## src/rtl/echo_tap_mixer.sv

```systemverilog
// Read side of the multi-tap echo delay line. On each new dry sample this block walks
// the taps one per clock with a geometrically decaying gain, then emits one saturated sample.
module echo_tap_mixer #(
    parameter int NUM_TAPS = 64,
    parameter int TAP_W    = 16,
    parameter int ACC_W    = 24
) (
    input  logic                                 clock,
    input  logic                                 reset_n,
    input  logic                                 sample_valid,
    input  logic signed [TAP_W-1:0]              dry_in,
    input  logic        [NUM_TAPS*TAP_W-1:0]     taps,
    input  logic        [$clog2(NUM_TAPS+1)-1:0] tap_count,
    input  logic        [7:0]                    decay,
    output logic signed [TAP_W-1:0]              out_sample,
    output logic                                 out_valid,
    output logic                                 busy,
    output logic                                 overrun
);

    localparam int IDX_W = $clog2(NUM_TAPS);
    localparam int CNT_W = $clog2(NUM_TAPS + 1);

    localparam logic [1:0] IDLE  = 2'd0;
    localparam logic [1:0] ACCUM = 2'd1;
    localparam logic [1:0] DONE  = 2'd2;

    localparam logic [CNT_W-1:0]        N_MAX   = CNT_W'(NUM_TAPS);
    localparam logic signed [ACC_W-1:0] SAT_MAX = ACC_W'((2 ** (TAP_W - 1)) - 1);
    localparam logic signed [ACC_W-1:0] SAT_MIN = ACC_W'(-(2 ** (TAP_W - 1)));

    function automatic logic signed [ACC_W-1:0] sext_tap(input logic signed [TAP_W-1:0] v);
        return ACC_W'(v);
    endfunction

    function automatic logic signed [TAP_W-1:0] sat_acc(input logic signed [ACC_W-1:0] v);
        if (v > SAT_MAX) begin
            return TAP_W'(SAT_MAX);
        end else if (v < SAT_MIN) begin
            return TAP_W'(SAT_MIN);
        end else begin
            return v[TAP_W-1:0];
        end
    endfunction

    logic        [1:0]       state_q, state_d;
    logic signed [ACC_W-1:0] acc_q, acc_d;
    logic        [7:0]       gain_q, gain_d;
    logic        [7:0]       decay_q, decay_d;
    logic        [IDX_W-1:0] idx_q, idx_d;
    logic        [CNT_W-1:0] n_q, n_d;
    logic signed [TAP_W-1:0] out_sample_q, out_sample_d;
    logic                    out_valid_q, out_valid_d;
    logic                    overrun_q, overrun_d;

    logic signed [TAP_W-1:0] tap_arr [NUM_TAPS];
    logic signed [TAP_W-1:0] tap_cur;
    logic signed [TAP_W+8:0] prod;
    logic signed [ACC_W-1:0] term;
    logic        [7:0]       gain_next;

    genvar k;
    generate
        for (k = 0; k < NUM_TAPS; k++) begin : g_tap
            assign tap_arr[k] = taps[k*TAP_W +: TAP_W];
        end
    endgenerate

    // Gain is zero-extended so the product stays signed; >>> floors toward -inf.
    assign tap_cur   = tap_arr[idx_q];
    assign prod      = tap_cur * $signed({1'b0, gain_q});
    assign term      = ACC_W'(prod >>> 8);
    assign gain_next = 8'(({8'd0, gain_q} * {8'd0, decay_q}) >> 8);

    always_comb begin
        state_d      = state_q;
        acc_d        = acc_q;
        gain_d       = gain_q;
        decay_d      = decay_q;
        idx_d        = idx_q;
        n_d          = n_q;
        out_sample_d = out_sample_q;
        out_valid_d  = 1'b0;
        overrun_d    = overrun_q;

        case (state_q)
            IDLE: begin
                if (sample_valid) begin
                    acc_d   = sext_tap(dry_in);
                    gain_d  = decay;
                    decay_d = decay;
                    idx_d   = '0;
                    n_d     = (tap_count > N_MAX) ? N_MAX : tap_count;
                    if (n_d == '0) begin
                        state_d      = DONE;
                        out_sample_d = sat_acc(acc_d);
                        out_valid_d  = 1'b1;
                    end else begin
                        state_d = ACCUM;
                    end
                end
            end
            ACCUM: begin
                acc_d  = acc_q + term;
                gain_d = gain_next;
                idx_d  = idx_q + 1'b1;
                // The result is registered on the edge into DONE so out_sample and
                // out_valid appear together during the DONE cycle.
                if (CNT_W'(idx_q) == n_q - 1'b1) begin
                    state_d      = DONE;
                    out_sample_d = sat_acc(acc_d);
                    out_valid_d  = 1'b1;
                end
            end
            DONE: begin
                state_d = IDLE;
            end
            default: begin
                state_d = IDLE;
            end
        endcase

        if (sample_valid && (state_q != IDLE)) begin
            overrun_d = 1'b1;
        end
    end

    always_ff @(posedge clock or negedge reset_n) begin
        if (!reset_n) begin
            state_q      <= IDLE;
            acc_q        <= '0;
            gain_q       <= '0;
            decay_q      <= '0;
            idx_q        <= '0;
            n_q          <= '0;
            out_sample_q <= '0;
            out_valid_q  <= 1'b0;
            overrun_q    <= 1'b0;
        end else begin
            state_q      <= state_d;
            acc_q        <= acc_d;
            gain_q       <= gain_d;
            decay_q      <= decay_d;
            idx_q        <= idx_d;
            n_q          <= n_d;
            out_sample_q <= out_sample_d;
            out_valid_q  <= out_valid_d;
            overrun_q    <= overrun_d;
        end
    end

    assign out_sample = out_sample_q;
    assign out_valid  = out_valid_q;
    assign busy       = (state_q != IDLE);
    assign overrun    = overrun_q;

endmodule

```

## config.mk

```make
export PLATFORM = ihp-sg13g2
export DESIGN_NAME = echo_tap_mixer
export DESIGN_NICKNAME = d
export VERILOG_FILES = /design/src/rtl/echo_tap_mixer.sv
export SDC_FILE = /design/constraint.sdc
export NUM_CORES = 1
export LEC_CHECK = 0
export BUFFER_PORTS_ARGS = -buffer_cell sg13g2_buf_2
export CORE_AREA = 25 25 343 346
export DETAILED_ROUTE_END_ITERATION = 10
export DIE_AREA = 0 0 368 371
export PLACE_DENSITY = 0.68
export RECOVER_POWER = 25
export SETUP_SLACK_MARGIN = 0.3
export SLEW_MARGIN = 20
export SYNTH_ARGS = -nofsm -noshare
export SYNTH_HDL_FRONTEND = slang
export SYNTH_SLANG_ARGS = --single-unit
export TNS_END_PERCENT = 100
```

## constraint.sdc

```tcl
create_clock -name clock -period 8.8 [get_ports clock]
set_input_delay 1.76 -clock clock [delete_from_list [all_inputs] [get_ports clock]]
set_output_delay 1.76 -clock clock [all_outputs]
set_load 0.01 [all_outputs]
```

## ihp-sg13g2_excerpts/config.mk

```make
# Excerpt of ihp-sg13g2/config.mk
# A value set with ?= is a default, which the design's own settings replace.
export DONT_USE_CELLS += \
sg13g2_lgcp_1 \
sg13g2_sighold \
sg13g2_slgcp_1 \
sg13g2_dfrbp_2
export IO_PLACER_V ?= Metal2
export IO_PLACER_H ?= Metal3
export CORE_MARGIN ?= 17.5
export PLACE_DENSITY ?= 0.65
export MIN_ROUTING_LAYER    ?= Metal2
export MAX_ROUTING_LAYER    ?= Metal5
```

## ihp-sg13g2_excerpts/tech.lef

```lef
# Excerpt of ihp-sg13g2/lef/sg13g2_tech.lef
LAYER Metal2
  TYPE ROUTING ;
  DIRECTION VERTICAL ;
  PITCH 0.48 ;
  WIDTH 0.20 ;
END Metal2
LAYER Metal3
  TYPE ROUTING ;
  DIRECTION HORIZONTAL ;
  PITCH 0.42 ;
  WIDTH 0.20 ;
END Metal3
LAYER Metal4
  TYPE ROUTING ;
  DIRECTION VERTICAL ;
  PITCH 0.48 ;
  WIDTH 0.20 ;
END Metal4
LAYER Metal5
  TYPE ROUTING ;
  DIRECTION HORIZONTAL ;
  PITCH 0.42 ;
  WIDTH 0.20 ;
END Metal5
# Excerpt of ihp-sg13g2/lef/sg13g2_stdcell.lef
SITE CoreSite
  CLASS CORE ;
  SIZE 0.48 BY 3.78 ;
END CoreSite
```

## ihp-sg13g2_excerpts/setRC.tcl

```tcl
# Excerpt of ihp-sg13g2/setRC.tcl
# Resistance in kohm and capacitance in pF, per um of wire. Final timing uses extracted values instead.
set_layer_rc -layer Metal2 -resistance 2.53519E-03 -capacitance 1.69121E-04
set_layer_rc -layer Metal3 -resistance 1.54329E-03 -capacitance 1.82832E-04
set_layer_rc -layer Metal4 -resistance 6.31424E-04 -capacitance 1.66454E-04
set_layer_rc -layer Metal5 -resistance 6.84051E-04 -capacitance 8.57431E-05
set_wire_rc -signal -resistance 2.07259E-03 -capacitance 1.73072E-04
set_wire_rc -clock -resistance 2.48603E-03 -capacitance 1.44812E-04
```

## ihp-sg13g2_excerpts/cells.lib

```liberty
/* An excerpt, not the whole library; the values are those that the flow read. It holds, for a
   selection of cell families, the type with the most instances after synthesis (run 1). It also
   covers part of the worst setup path after synthesis (run 1). Some of that path's arcs have their
   delay table, in full. Of an arc's conditions, only those that set its delay on the path are kept.
   The other tables are samples, cut to their first index points. Everything else is left out. */
/* ihp-sg13g2/lib/sg13g2_stdcell_typ_1p20V_25C.lib */
library (sg13g2_stdcell_typ_1p20V_25C) {
  delay_model : table_lookup;
  capacitive_load_unit (1,pf);
  leakage_power_unit : "1pW";
  time_unit : "1ns";
  voltage_unit : "1V";
  nom_temperature : 25;
  nom_voltage : 1.2;
  operating_conditions (sg13g2_stdcell_typ_1p20V_25C) {
    process : 1;
    temperature : 25;
    voltage : 1.2;
  }
  power_lut_template (POWER_7x7ds1) {
    variable_1 : input_transition_time;
    variable_2 : total_output_net_capacitance;
  }
  lu_table_template (TIMING_DELAY_7x7ds1) {
    variable_1 : input_net_transition;
    variable_2 : total_output_net_capacitance;
  }
  cell (sg13g2_a22oi_1) {
    area : 10.8486;
    pin (Y) {
      direction : "output";
      function : "!((A1*A2)+(B1*B2))";
      timing () {
        related_pin : "B1";
        timing_sense : negative_unate;
        timing_type : combinational;
        when : "(A1 * !A2)";
        cell_rise (TIMING_DELAY_7x7ds1) {
          index_1 ("0.0186, 0.0966, 0.174, 0.3294, 0.6408, 1.263, 2.5074");
          index_2 ("0.001, 0.0234, 0.039, 0.0648, 0.108, 0.18, 0.3");
          values ( \
            "0.0570122, 0.189285, 0.279486, 0.428416, 0.677611, 1.09264, 1.78424", \
            "0.0875936, 0.225227, 0.315707, 0.46484, 0.714441, 1.12967, 1.82213", \
            "0.108453, 0.259634, 0.350844, 0.499918, 0.749359, 1.16515, 1.85599", \
            "0.1374, 0.321113, 0.41991, 0.572738, 0.822456, 1.23777, 1.92887", \
            "0.176961, 0.416226, 0.535882, 0.70812, 0.969771, 1.38781, 2.07851", \
            "0.227735, 0.547114, 0.701041, 0.916426, 1.22169, 1.67299, 2.37297", \
            "0.292571, 0.718108, 0.926576, 1.20906, 1.60081, 2.14383, 2.92616" \
          );
        }
      }
    }
    pin (A1) {
      direction : "input";
      capacitance : 0.00310361;
    }
    pin (A2) {
      direction : "input";
      capacitance : 0.00309569;
    }
    pin (B1) {
      direction : "input";
      capacitance : 0.00303787;
    }
    pin (B2) {
      direction : "input";
      capacitance : 0.00301539;
    }
  }
  cell (sg13g2_mux4_1) {
    area : 38.1024;
    cell_leakage_power : 464.975;
    pin (X) {
      direction : "output";
      function : "(A0*(!S0*!S1))+(A1*(S0*!S1))+(A2*(!S0*S1))+(A3*(S0*S1))";
      internal_power () {
        related_pin : "S1";
        rise_power (POWER_7x7ds1) {
          index_1 ("0.0186, 0.0966, 0.174");
          index_2 ("0.001, 0.0234, 0.039");
          values ( \
            "0.00743647, 0.00773567, 0.00778137", \
            "0.00772987, 0.00809227, 0.00811607", \
            "0.00800182, 0.00827592, 0.00834792" \
          );
        }
      }
    }
    pin (A0) {
      direction : "input";
      capacitance : 0.0027824;
    }
    pin (A1) {
      direction : "input";
      capacitance : 0.00275974;
    }
    pin (A2) {
      direction : "input";
      capacitance : 0.00278105;
    }
    pin (A3) {
      direction : "input";
      capacitance : 0.00284281;
    }
    pin (S0) {
      direction : "input";
      capacitance : 0.00824878;
    }
    pin (S1) {
      direction : "input";
      capacitance : 0.00501805;
    }
  }
  cell (sg13g2_nand2_1) {
    area : 7.2576;
    cell_leakage_power : 81.2456;
    pin (Y) {
      direction : "output";
      function : "!(A*B)";
    }
    pin (A) {
      direction : "input";
      capacitance : 0.00288593;
    }
    pin (B) {
      direction : "input";
      capacitance : 0.00297812;
    }
  }
  cell (sg13g2_nor2_1) {
    area : 7.2576;
    cell_leakage_power : 82.9235;
    pin (Y) {
      direction : "output";
      function : "!(A+B)";
    }
    pin (A) {
      direction : "input";
      capacitance : 0.00304068;
    }
    pin (B) {
      direction : "input";
      capacitance : 0.00291906;
    }
  }
  cell (sg13g2_o21ai_1) {
    area : 9.072;
    cell_leakage_power : 126.64;
    pin (Y) {
      direction : "output";
      function : "!((A1+A2)*B1)";
      internal_power () {
        related_pin : "B1";
        rise_power (POWER_7x7ds1) {
          index_1 ("0.0186, 0.0966");
          index_2 ("0.001, 0.0234");
          values ( \
            "0.00172614, 0.00224959", \
            "0.00156982, 0.00200902" \
          );
        }
      }
    }
    pin (A1) {
      direction : "input";
      capacitance : 0.00337155;
    }
    pin (A2) {
      direction : "input";
      capacitance : 0.0033406;
    }
    pin (B1) {
      direction : "input";
      capacitance : 0.00320963;
    }
  }
  cell (sg13g2_xnor2_1) {
    area : 14.5152;
    pin (Y) {
      direction : "output";
      function : "!(A^B)";
      timing () {
        related_pin : "B";
        timing_sense : non_unate;
        timing_type : combinational;
        cell_fall (TIMING_DELAY_7x7ds1) {
          index_1 ("0.0186, 0.0966, 0.174, 0.3294, 0.6408, 1.263, 2.5074");
          index_2 ("0.001, 0.0234, 0.039, 0.0648, 0.108, 0.18, 0.3");
          values ( \
            "0.0417193, 0.137047, 0.201079, 0.306714, 0.483506, 0.778165, 1.26886", \
            "0.0675306, 0.173567, 0.238452, 0.344595, 0.521668, 0.816716, 1.30723", \
            "0.0833229, 0.204682, 0.272579, 0.380088, 0.557519, 0.852631, 1.3439", \
            "0.103702, 0.256029, 0.332223, 0.44697, 0.62826, 0.924057, 1.41522", \
            "0.127592, 0.335639, 0.429565, 0.561897, 0.759877, 1.06631, 1.56026", \
            "0.154377, 0.452272, 0.576103, 0.743953, 0.978479, 1.3217, 1.84264", \
            "0.190643, 0.607598, 0.784516, 1.01205, 1.31491, 1.73413, 2.3301" \
          );
        }
      }
    }
    pin (A) {
      direction : "input";
      capacitance : 0.00562179;
    }
    pin (B) {
      direction : "input";
      capacitance : 0.00508831;
    }
  }
}
```

=== The excerpt's cells in the synthesized netlist (run 1) ===
{| class="wikitable"
|+ Instances and area
! library cell !! number !! area of all instances (um^2)
|-
| nand2_1 || 310 || 2,249.9
|-
| o21ai_1 || 278 || 2,522.0
|-
| nor2_1 || 259 || 1,879.7
|-
| mux4_1 || 203 || 7,734.8
|-
| xnor2_1 || 202 || 2,932.1
|-
| a22oi_1 || 108 || 1,171.6
|-
| types not in the excerpt (38) || 1,781 || 23,565.4
|-
| all cells || 3,141 || 42,055.5
|}

=== Cell delays on the worst setup path before layout (run 1) ===
OpenSTA, ideal clock, no wires.

* Path kind: input to register
* Input arrival: 1.7600 ns

{| class="wikitable"
|+ Arcs
! library cell !! arc !! edges !! input slew (ns) !! fanout !! load (pF) !! arc delay (ns)
|-
| mux2_1 || A0 -> X || rise -> rise || 0.0000 || 1 || 0.0028 || 0.0751
|-
| mux4_1 || A2 -> X || rise -> rise || 0.0304 || 1 || 0.0029 || 0.1545
|-
| inv_1 || A -> Y || rise -> fall || 0.0350 || 1 || 0.0028 || 0.0287
|-
| mux4_1 || A3 -> X || fall -> fall || 0.0187 || 2 || 0.0060 || 0.1897
|-
| a22oi_1 || A2 -> Y || fall -> rise || 0.0477 || 1 || 0.0039 || 0.0895
|-
| buf_4 || A -> X || rise -> rise || 0.0771 || 5 || 0.0204 || 0.1182
|-
| nand2_1 || B -> Y || rise -> fall || 0.0397 || 2 || 0.0113 || 0.0859
|-
| xnor2_1 || A -> Y || fall -> rise || 0.0847 || 3 || 0.0115 || 0.1412
|-
| xnor2_1 || B -> Y || rise -> rise || 0.1380 || 3 || 0.0153 || 0.1805
|-
| xnor2_1 || B -> Y || rise -> rise || 0.1665 || 1 || 0.0039 || 0.1284
|-
| buf_4 || A -> X || rise -> rise || 0.0863 || 6 || 0.0203 || 0.1230
|-
| xnor2_1 || B -> Y || rise -> rise || 0.0400 || 1 || 0.0039 || 0.0855
|-
| (+20 left out) || n/a || n/a || n/a || n/a || n/a || n/a
|-
| a21oi_2 || A2 -> Y || rise -> fall || 0.0487 || 3 || 0.0106 || 0.0726
|-
| nor3_2 || C -> Y || fall -> rise || 0.0747 || 5 || 0.0163 || 0.1338
|-
| o21ai_1 || A1 -> Y || rise -> fall || 0.1429 || 1 || 0.0036 || 0.0958
|-
| buf_4 || A -> X || fall -> fall || 0.0546 || 8 || 0.0230 || 0.0951
|-
| o21ai_1 || A1 -> Y || fall -> rise || 0.0335 || 3 || 0.0117 || 0.1478
|-
| xnor2_1 || B -> Y || rise -> fall || 0.1537 || 1 || 0.0084 || 0.1181
|-
| buf_8 || A -> X || fall -> fall || 0.0737 || 9 || 0.0270 || 0.0985
|-
| a21o_2 || A2 -> X || fall -> fall || 0.0275 || 1 || 0.0084 || 0.1419
|-
| buf_8 || A -> X || fall -> fall || 0.0390 || 4 || 0.0255 || 0.0814
|-
| buf_16 || A -> X || fall -> fall || 0.0258 || 10 || 0.0290 || 0.0715
|-
| a22oi_1 || B1 -> Y || fall -> rise || 0.0217 || 1 || 0.0031 || 0.0705
|-
| a22oi_1 || B2 -> Y || rise -> fall || 0.0666 || 1 || 0.0014 || 0.0522
|}

* Arrival: 6.6049 ns
* Data required time: 8.6718 ns
* Slack: 2.0669 ns

==> run_results.csv, run 1 <==
group,metric,value,unit
global_routing,grt_max_degree,17,
timing,holdWs,0.280,ns
global_routing,grt_usage,0.180,
clock_tree,cts.sinks,73,
clock_tree,cts.path.max_buffers,2,
finish,layout-drive-gt1-share,0.278,
detailed_routing,viasPerCell,7.00,
power_and_ir_drop,p_leak,3.43,uW
floorplanning,die_h,371,um
run,drv_cap,0,
finish,fillers,6205,
placement,place_congestion,0.770,
floorplanning,start_util,0.417,
timing,tns,0,ns
worst_setup_path,cp.arrival,8.26,ns
clock_tree,htreeDepth,4,
outcome,status,"finished, violations left",
logic_synthesis,synthesis.area,42100,sq um
global_routing,grt.overflow.total,0,
worst_setup_path,path_max_fanout,8,
finish,area_growth,18.5,%
floorplanning,tap_cells,0,
detailed_routing,wl_per_cell,48.0,um
clock_tree,clock_latency,0.22,ns
clock_tree,cts_made_buffers,17,
floorplanning,ioPinCount,1077,
timing,worstMarginPinSlew,0.727,ns
clock_tree,root_buffer,"buf_16",
finish,multi_input_comb_area,32900,sq um
worst_setup_path,path_class,"in2reg",
logic_synthesis,avgSynthCellArea,13.4,sq um
worst_setup_path,start_kind,"input pin",
floorplanning,die_w,368,um
logic_synthesis,synthCells,3141,
logic_synthesis,synth.ff_latch_count,73,
worst_setup_path,end_kind,"flip-flop",
finish,regArea,3580,sq um
logic_synthesis,synth_cell_types,44,
worst_setup_path,cpPeakStageDelay,0.33,ns
outcome,violations,"max-fanout violations",
timing,skew,0.0116,ns
detailed_routing,final_antenna_net_count,0,
finish,nNetsFinal,5186,
timing,rsz0062_at_grt,"false",
floorplanning,core_area,101000,sq um
clock_tree,cts_tree,"built",
timing,slew_viol_final,0,
logic_synthesis,yosysWarnings,1,
timing,drv_fanout,1,
logic_synthesis,ys.flop_type,"dfrbpq_1",
logic_synthesis,synth_seq_area_share,0.0850,
placement,hpwl,180000,um
timing,relSlewSlack,0.710,
worst_setup_path,cp_common_cell,"o21ai_1",
clock_tree,clkTransAtPathRegs,0.02,ns
detailed_routing,drt_iter0_drc,2826,
detailed_routing,drc,0,
global_routing,grt_pass1_wl,260000,um
detailed_routing,routed_wl,199000,um
timing,fin_crit_sh,0.928,
detailed_routing,via_count,29100,
power_and_ir_drop,power-per-cell-area,28.1,nW/um^2
timing,finalSetupViolCount,0,
worst_setup_path,cp.required,8.89,ns
floorplanning,fp-row-count,84,
placement,io_buffers,1076,
floorplanning,die_area,137000,sq um
clock_tree,cts_hold_buf,0,
worst_setup_path,slowest_stage,"mux4_1",
detailed_routing,drt_first_pass_iters,7,
timing,fmax,122,MHz
logic_synthesis,syn-num-nets,4199,
global_routing,grt_pass1_vias,27800,
timing,hold_viol,0,
global_routing,antenna_found_initial,46,
timing,period_minus_slack,8.16,ns
hold_path,hp-class,"reg2reg",
power_and_ir_drop,ir_drop,0.917,mV
-- layout by cell type, fill, tap and decap left out, types with 15 or more instances in the layout --
cell type  count
nand4_1       30
nand2b_1      90
nor4_1        37
a22oi_1      108
inv_1        106
dfrbpq_1      73
or4_1         15
nor3_1        95
or2_1         42
and2_1        88
a21o_1        63
xnor2_1      202
or3_1         24
nand2_1      310
buf_2       1082
nand3_1      104
nor2_1       259
nor2b_1       45
antennanp     23
mux2_1       197
buf_16        17
a221oi_1      45
a21oi_1      166
mux4_1       203
buf_1        280
xor2_1        81
o21ai_1      278
and3_1        21
-- cell type report --
cell class                      count  area share
Antenna cell                       23     0.00251
Sequential cell                    73      0.0717
Multi-Input combinational cell   2570       0.660
Clock buffer                       17      0.0155
Clock inverter                      7    0.000764
Inverter                          104      0.0118
Timing Repair Buffer             1362       0.238
-- cells by family after synthesis --
kind of cell / Yosys count / synth area share
AOI/OAI and AO/OA: 669 / 0.161
buffers and inverters: 498 / 0.133
xor gates and xnor gates: 283 / 0.0977
and+or+nand+nor: 1218 / 0.254
DFF: 73 / 0.0850
muxes: 400 / 0.269
-- worst paths after layout --
kind / start / end / slack, ns / cells past startpoint
min reg2reg: overrun / overrun / 0.28 / 1
max in group asynchronous: reset_n / decay_q[5] / 5.84 / 5
max reg2reg: idx_q[0] / out_sample[7] / 0.97 / 36
min: overrun / overrun / 0.28 / 1
min in group asynchronous: reset_n / out_sample[8] / 1.90 / 1
max: taps[210] / out_sample[7] / 0.64 / 38
-- per-layer routing --
layer,wire length [um],track usage
Metal3,90900,0.296
Metal4,16800,0.0268
Metal5,2910,0.0110
Metal2,88700,0.398
-- registers in the layout, indices dropped and copies added, names as in the netlist --
name        count
decay_q         8
acc_q          24
idx_q           6
out_sample     16
n_q             7
state_q         2
overrun         1
out_valid       1
gain_q          8
-- Yosys cell counts (all sizes together), types with 11 or more instances --
master  instances  share of area
buf           394           0.12
nand2         313          0.054
o21ai         278          0.060
nor2          267          0.047
mux4          203           0.18
xnor2         202          0.070
mux2          197          0.085
a21oi         174          0.039
a22oi         108          0.028
nor3          108          0.025
inv           104          0.014
nand3         104          0.022
nand2b         93          0.020
and2           89          0.019
xor2           81          0.028
dfrbpq         73          0.085
a21o           64          0.019
nor2b          48          0.011
a221oi         45          0.016
nor4           43          0.013
or2            42         0.0091
nand4          30         0.0078
or3            24         0.0072
and3           22         0.0066
or4            15         0.0052
and4           11         0.0038
-- per-stage QoR --
step | power, uW | instances | util | instance area, sq um | setup WS, ns
floorplan | 746 | 3141 | - | 42100 | 2.07
global placement | 980 | 4105 | 0.485 | 48900 | 0.644
detailed placement | 986 | 4105 | 0.485 | 48900 | 0.452
CTS | 1390 | 4129 | 0.493 | 49700 | 0.692
global route | 1440 | 4152 | 0.495 | 49800 | 0.274
finish | 1400 | 4156 | 0.495 | 49900 | 0.636
-- worst max-delay path, delay by kind of cell --
kind                      cells  cell delay, ns
AOI/OAI and AO/OA            17            2.88
xor gates and xnor gates      3            0.80
buffers and inverters         5            0.78
muxes                         2            0.45
and+or+nand+nor              11            1.58
-- report_power, final --
| group | internal, uW | switching, uW |
|---|---|---|
| logic | 250 | 207 |
| clock network | 281 | 123 |
| registers | 495 | 42.2 |
-- what timing repair did --
item,CTS,global route
setup endpoints to repair,0,12
setup buffers,0,4
resized for setup,0,1
No activity file was read; power rests on OpenSTA's default activity.
==> inputs of run 2 (changes only) <==
--- a/config.mk
+++ b/config.mk
@@ -9,6 +9,7 @@
 export CORE_AREA = 25 25 343 346
 export DETAILED_ROUTE_END_ITERATION = 10
 export DIE_AREA = 0 0 368 371
+export GPL_TIMING_DRIVEN = 1
 export PLACE_DENSITY = 0.68
 export RECOVER_POWER = 25
 export SETUP_SLACK_MARGIN = 0.3
==> constraint.sdc (replaced) <==
create_clock -name clock -period 9.49 [get_ports clock]
set_input_delay 1.898 -clock clock [delete_from_list [all_inputs] [get_ports clock]]
set_output_delay 1.898 -clock clock [all_outputs]
set_load 0.01 [all_outputs]
==> run_results.csv, run 2 (synthesis gave the netlist of run 1 again) <==
group,metric,value,unit
outcome,status,"finished, violations left",
outcome,violations,"max-fanout violations",
clock_tree,cts_hold_buf,0,
clock_tree,cts.path.max_buffers,2,
clock_tree,cts_tree,"built",
clock_tree,clkTransAtPathRegs,0.02,ns
placement,dpl_cell_area,48900,sq um
finish,area_growth,18.4,%
detailed_routing,drt_first_pass_iters,7,
floorplanning,die_w,368,um
worst_setup_path,path_class,"in2reg",
detailed_routing,final_antenna_net_count,0,
power_and_ir_drop,power-per-cell-area,26.1,nW/um^2
worst_setup_path,slowest_stage,"nor4_1",
worst_setup_path,cp.arrival,8.80,ns
detailed_routing,wl_metal4,17800,um
finish,final_cell_mix,"buf_2, nand2_1, buf_1",
clock_tree,cts.sinks,73,
worst_setup_path,r2r_slack,1.32,ns
worst_setup_path,end_kind,"flip-flop",
detailed_routing,drc,0,
global_routing,grt_pass1_wl,262000,um
worst_setup_path,cp.required,9.58,ns
placement,io_buffers,1076,
clock_tree,root_buffer,"buf_16",
timing,hold_viol,0,
timing,relSlewSlack,0.746,
floorplanning,die_h,371,um
timing,rsz0062_at_grt,"false",
floorplanning,ioPinCount,1077,
clock_tree,htreeDepth,4,
worst_setup_path,r2r-end,"out_sample[10]",
timing,fmax,115,MHz
finish,regMostFlops,"acc_q",
worst_setup_path,startpoint,"taps[757]",
finish,nNetsFinal,5185,
worst_setup_path,path_max_fanout,8,
worst_setup_path,cp_common_cell,"o21ai_1",
finish,mostFrequentLayoutCell,"buf_2",
timing,period_minus_slack,8.71,ns
hold_path,hold_start,"overrun",
power_and_ir_drop,ir_drop,3.48,mV
floorplanning,core_area,101000,sq um
placement,post-place-ws,0.637,ns
detailed_routing,routed_wl,200000,um
timing,drv_fanout,1,
global_routing,grt.overflow.total,0,
worst_setup_path,start_kind,"input pin",
worst_setup_path,worstReg2RegStart,"idx_q[2]",
hold_path,worstHoldPathCells,1,
floorplanning,tap_cells,0,
floorplanning,start_util,0.417,
finish,fillers,6257,
clock_tree,clock_latency,0.23,ns
hold_path,whs_endpoint,"overrun",
timing,skew,0.0196,ns
timing,slew_viol_final,0,
detailed_routing,drt_iter0_drc,2936,
placement,hpwl,181000,um
floorplanning,fp-row-count,84,
finish,fin_area,49800,sq um
global_routing,antenna_found_initial,45,
detailed_routing,via_count,29500,
run,drv_cap,0,
clock_tree,cts_made_buffers,17,
detailed_routing,drt-metal2-wl,88400,um
timing,tns,0,ns
detailed_routing,wl_per_cell,48.3,um
global_routing,grt_pass1_vias,27900,
worst_setup_path,cpPeakStageDelay,0.42,ns
timing,fin_crit_sh,0.918,
global_routing,grt_usage,0.182,
detailed_routing,wl_metal3,91300,um
power_and_ir_drop,p_leak,3.43,uW
hold_path,hp-class,"reg2reg",
finish,largest_reg_flops,24,
worst_setup_path,rr_worst_depth,40,
floorplanning,die_area,137000,sq um
timing,finalSetupViolCount,0,
detailed_routing,viasPerCell,7.11,
timing,worstMarginPinSlew,0.637,ns
timing,worst_slack,0.782,ns
global_routing,grt_max_degree,17,
placement,place_congestion,0.779,
finish,layout-drive-gt1-share,0.275,
## run 2: cell count changes in the layout (fill, tap and decap cells not counted)
cell,change
buf_1,+12
nor3_2,-1
antennanp,-5
nor3_1,+1
buf_2,-13
## run 2: layout make-up
type,count,area [sq um],share of cell area
diodes,18,98.0,0.00197
clock inverters,7,38.1,0.000765
clock buffers,17,771,0.0155
inverters,104,590,0.0118
multi-input cells,2570,32900,0.661
repair buffers,1361,11800,0.237
flip-flops and latches,73,3580,0.0718
## run 2: report_power, final
| part | total (uW) | switching [uW] | internal (uW) |
|---|---|---|---|
| Clock | 378 | 115 | 260 |
| Sequential | 496 | 36.8 | 459 |
| Combinational | 425 | 193 | 232 |
| Total | 1300 | 345 | 952 |
## run 2: how the worst max path moves through the flow
stage	end	cells past startpoint
after floorplan	out_sample[0]	44
after global placement	out_sample[13]	36
after detailed placement	out_sample[11]	36
after CTS	out_sample[11]	36
after global routing	out_sample[10]	35
final	out_sample[10]	36
## run 2: routing by layer
metal,vias to the layer above,GRT usage,part of all wire
Metal5,-,0.0115,0.014
Metal3,1848,0.297,0.46
Metal1,13400,-,-
Metal4,160,0.0230,0.089
Metal2,14100,0.406,0.44
## run 2: timing repair
| item | 4_1_cts | 5_1_grt |
|---|---|---|
| gates resized for setup | 0 | 0 |
| setup buffers | 0 | 5 |
| endpoints found under the setup margin | 0 | 8 |
## run 2: metrics by stage
| step | hold WS (ns) | util | power (uW) | cells |
|---|---|---|---|---|
| after floorplan | 0.263 | - | 692 | 3141 |
| final | 0.282 | 0.494 | 1300 | 4150 |
| after detailed placement | 0.276 | 0.485 | 913 | 4103 |
| after global routing | 0.309 | 0.494 | 1340 | 4150 |
| after CTS | 0.283 | 0.493 | 1290 | 4127 |
| after global placement | 0.277 | 0.485 | 909 | 4103 |
## run 2: worst max-delay path, delay by kind of cell
| kind | cells | cell delay (ns) |
|---|---|---|
| compound gates | 16 | 3.00 |
| simple gates | 12 | 2.32 |
| xor+xnor | 3 | 0.60 |
| mux | 2 | 0.49 |
| buf+inv | 3 | 0.48 |
==> inputs of run 3 (changes only) <==
--- a/config.mk
+++ b/config.mk
@@ -6,11 +6,10 @@
 export NUM_CORES = 1
 export LEC_CHECK = 0
 export BUFFER_PORTS_ARGS = -buffer_cell sg13g2_buf_2
-export CORE_AREA = 25 25 343 346
+export CORE_AREA = 18 18 346 349
 export DETAILED_ROUTE_END_ITERATION = 10
-export DIE_AREA = 0 0 368 371
+export DIE_AREA = 0 0 364 367
 export GPL_TIMING_DRIVEN = 1
-export PLACE_DENSITY = 0.68
 export RECOVER_POWER = 25
 export SETUP_SLACK_MARGIN = 0.3
 export SLEW_MARGIN = 20
==> run_results.csv, run 3 (synthesis gave the netlist of run 1 again) <==
group,metric,value,unit
timing,finalSetupViolCount,0,
power_and_ir_drop,p_int,951,uW
finish,nNetsFinal,5179,
placement,io_buffers,1076,
placement,place_congestion,0.766,
global_routing,grt_pass1_vias,27500,
worst_setup_path,cp.arrival,8.78,ns
timing,relSlewSlack,0.711,
global_routing,grt.overflow.total,0,
timing,worst_slack,0.806,ns
floorplanning,start_util,0.391,
timing,skew,0.0292,ns
power_and_ir_drop,p_leak,3.85,uW
timing,fin_crit_sh,0.915,
floorplanning,fp-row-count,87,
run,drv_cap,0,
detailed_routing,final_antenna_net_count,0,
worst_setup_path,cp_common_cell,"o21ai_1",
floorplanning,die_w,364,um
clock_tree,cts.sinks,73,
detailed_routing,drt_iter0_drc,2596,
finish,layout-drive-gt1-share,0.278,
detailed_routing,viasPerCell,6.91,
clock_tree,cts.path.max_buffers,2,
power_and_ir_drop,ir_drop,2.97,mV
clock_tree,root_buffer,"buf_16",
outcome,violations,"max-fanout violations",
detailed_routing,via_count,28600,
finish,fin_util,0.462,
finish,fin_area,49800,sq um
detailed_routing,drt_first_pass_iters,5,
worst_setup_path,slowest_stage,"a221oi_1",
detailed_routing,wl_per_cell,46.3,um
global_routing,antenna_found_initial,40,
clock_tree,clkTransAtPathRegs,0.02,ns
finish,regMostFlops,"acc_q",
power_and_ir_drop,pwr-share-seq,0.379,
clock_tree,cts_made_buffers,17,
detailed_routing,drc,0,
worst_setup_path,cp.required,9.59,ns
worst_setup_path,cpPeakStageDelay,0.42,ns
global_routing,grt_pass1_wl,253000,um
finish,final_cell_mix,"buf_2, nand2_1, o21ai_1",
finish,largest_reg_flops,24,
floorplanning,tap_cells,0,
global_routing,grt_max_degree,17,
worst_setup_path,end_kind,"flip-flop",
timing,period_minus_slack,8.68,ns
worst_setup_path,start_kind,"input pin",
worst_setup_path,r2r_slack,1.19,ns
clock_tree,clock_latency,0.24,ns
hold_path,hp-class,"reg2reg",
power_and_ir_drop,power-per-cell-area,26.3,nW/um^2
timing,tns,0,ns
timing,worstMarginPinSlew,0.725,ns
floorplanning,die_h,367,um
placement,dpl_cell_area,48800,sq um
power_and_ir_drop,switching_share,0.270,
global_routing,grt_usage,0.178,
finish,finalNonFillerCells,4144,
floorplanning,core_area,108000,sq um
timing,rsz0062_at_grt,"false",
placement,dp.cells,4098,
outcome,status,"finished, violations left",
power_and_ir_drop,p_switching,353,uW
floorplanning,die_area,134000,sq um
clock_tree,cts_tree,"built",
clock_tree,htreeDepth,4,
floorplanning,ioPinCount,1077,
timing,drv_fanout,1,
worst_setup_path,path_class,"in2reg",
timing,slew_viol_final,0,
power_and_ir_drop,power.share.clock,0.289,
finish,mostFrequentLayoutCell,"buf_2",
placement,hpwl,173000,um
finish,area_growth,18.3,%
timing,fmax,115,MHz
worst_setup_path,path_max_fanout,8,
timing,hold_viol,0,
placement,post-place-ws,0.586,ns
detailed_routing,routed_wl,192000,um
power_and_ir_drop,comb_power_share,0.332,
clock_tree,cts_hold_buf,0,
finish,fillers,6849,
-- run 3: changes by cell type in the layout (fill, tap and decap cells not counted), sizes merged --
cell	change
buf	-6
-- run 3: power groups by stage --
stage	registers (uW)	clock network, uW	logic, uW
floorplan	468	0	224
global placement	497	0	419
detailed placement	497	0	424
CTS	495	377	425
global route	500	393	461
finish	496	378	434
-- run 3: path summary, 6_finish.rpt --
kind | end | cells past startpoint | startpoint
worst max-delay path | out_sample[9] | 38 | taps[740]
worst min-delay path | overrun | 1 | overrun
worst max register to register | out_sample[9] | 42 | idx_q[1]
worst min register to register | overrun | 1 | overrun
max in group asynchronous | n_q[5] | 4 | reset_n
min in group asynchronous | out_sample[2] | 1 | reset_n
-- run 3: through the flow --
stage               hold WS (ns)  total power (uW)
floorplan                  0.263               692
global placement           0.272               916
detailed placement         0.276               920
CTS                        0.282              1300
global route               0.305              1350
finish                     0.278              1310
-- run 3: critical path: cells and delay by family --
kind            cells  cell delay [ns]
compound gates     15             2.71
mux                 4             0.82
buf+inv             5             0.83
xor+xnor            2             0.55
simple gates       12             1.92
-- run 3: cell type report --
type / instances / area, sq um / area share
clock inverter: 7 / 38.1 / 0.000766
multi-input combinational: 2570 / 32900 / 0.661
sequential: 73 / 3580 / 0.0719
antenna: 18 / 98.0 / 0.00197
inverter: 104 / 590 / 0.0118
clock buffer: 17 / 771 / 0.0155
timing repair buffer: 1355 / 11800 / 0.237
-- run 3: timing repair --
item,4_1_cts,5_1_grt
endpoints found under the setup margin,0,9
resized for setup,0,1
setup buffers,0,4
-- run 3: layer usage --
| layer | global-route usage | wire (um) | vias to the layer above |
|---|---|---|---|
| Metal3 | 0.299 | 88600 | 1564 |
| Metal5 | 0.00569 | 1970 | - |
| Metal2 | 0.393 | 84400 | 13600 |
| Metal4 | 0.0261 | 17000 | 115 |
| Metal1 | - | - | 13400 |
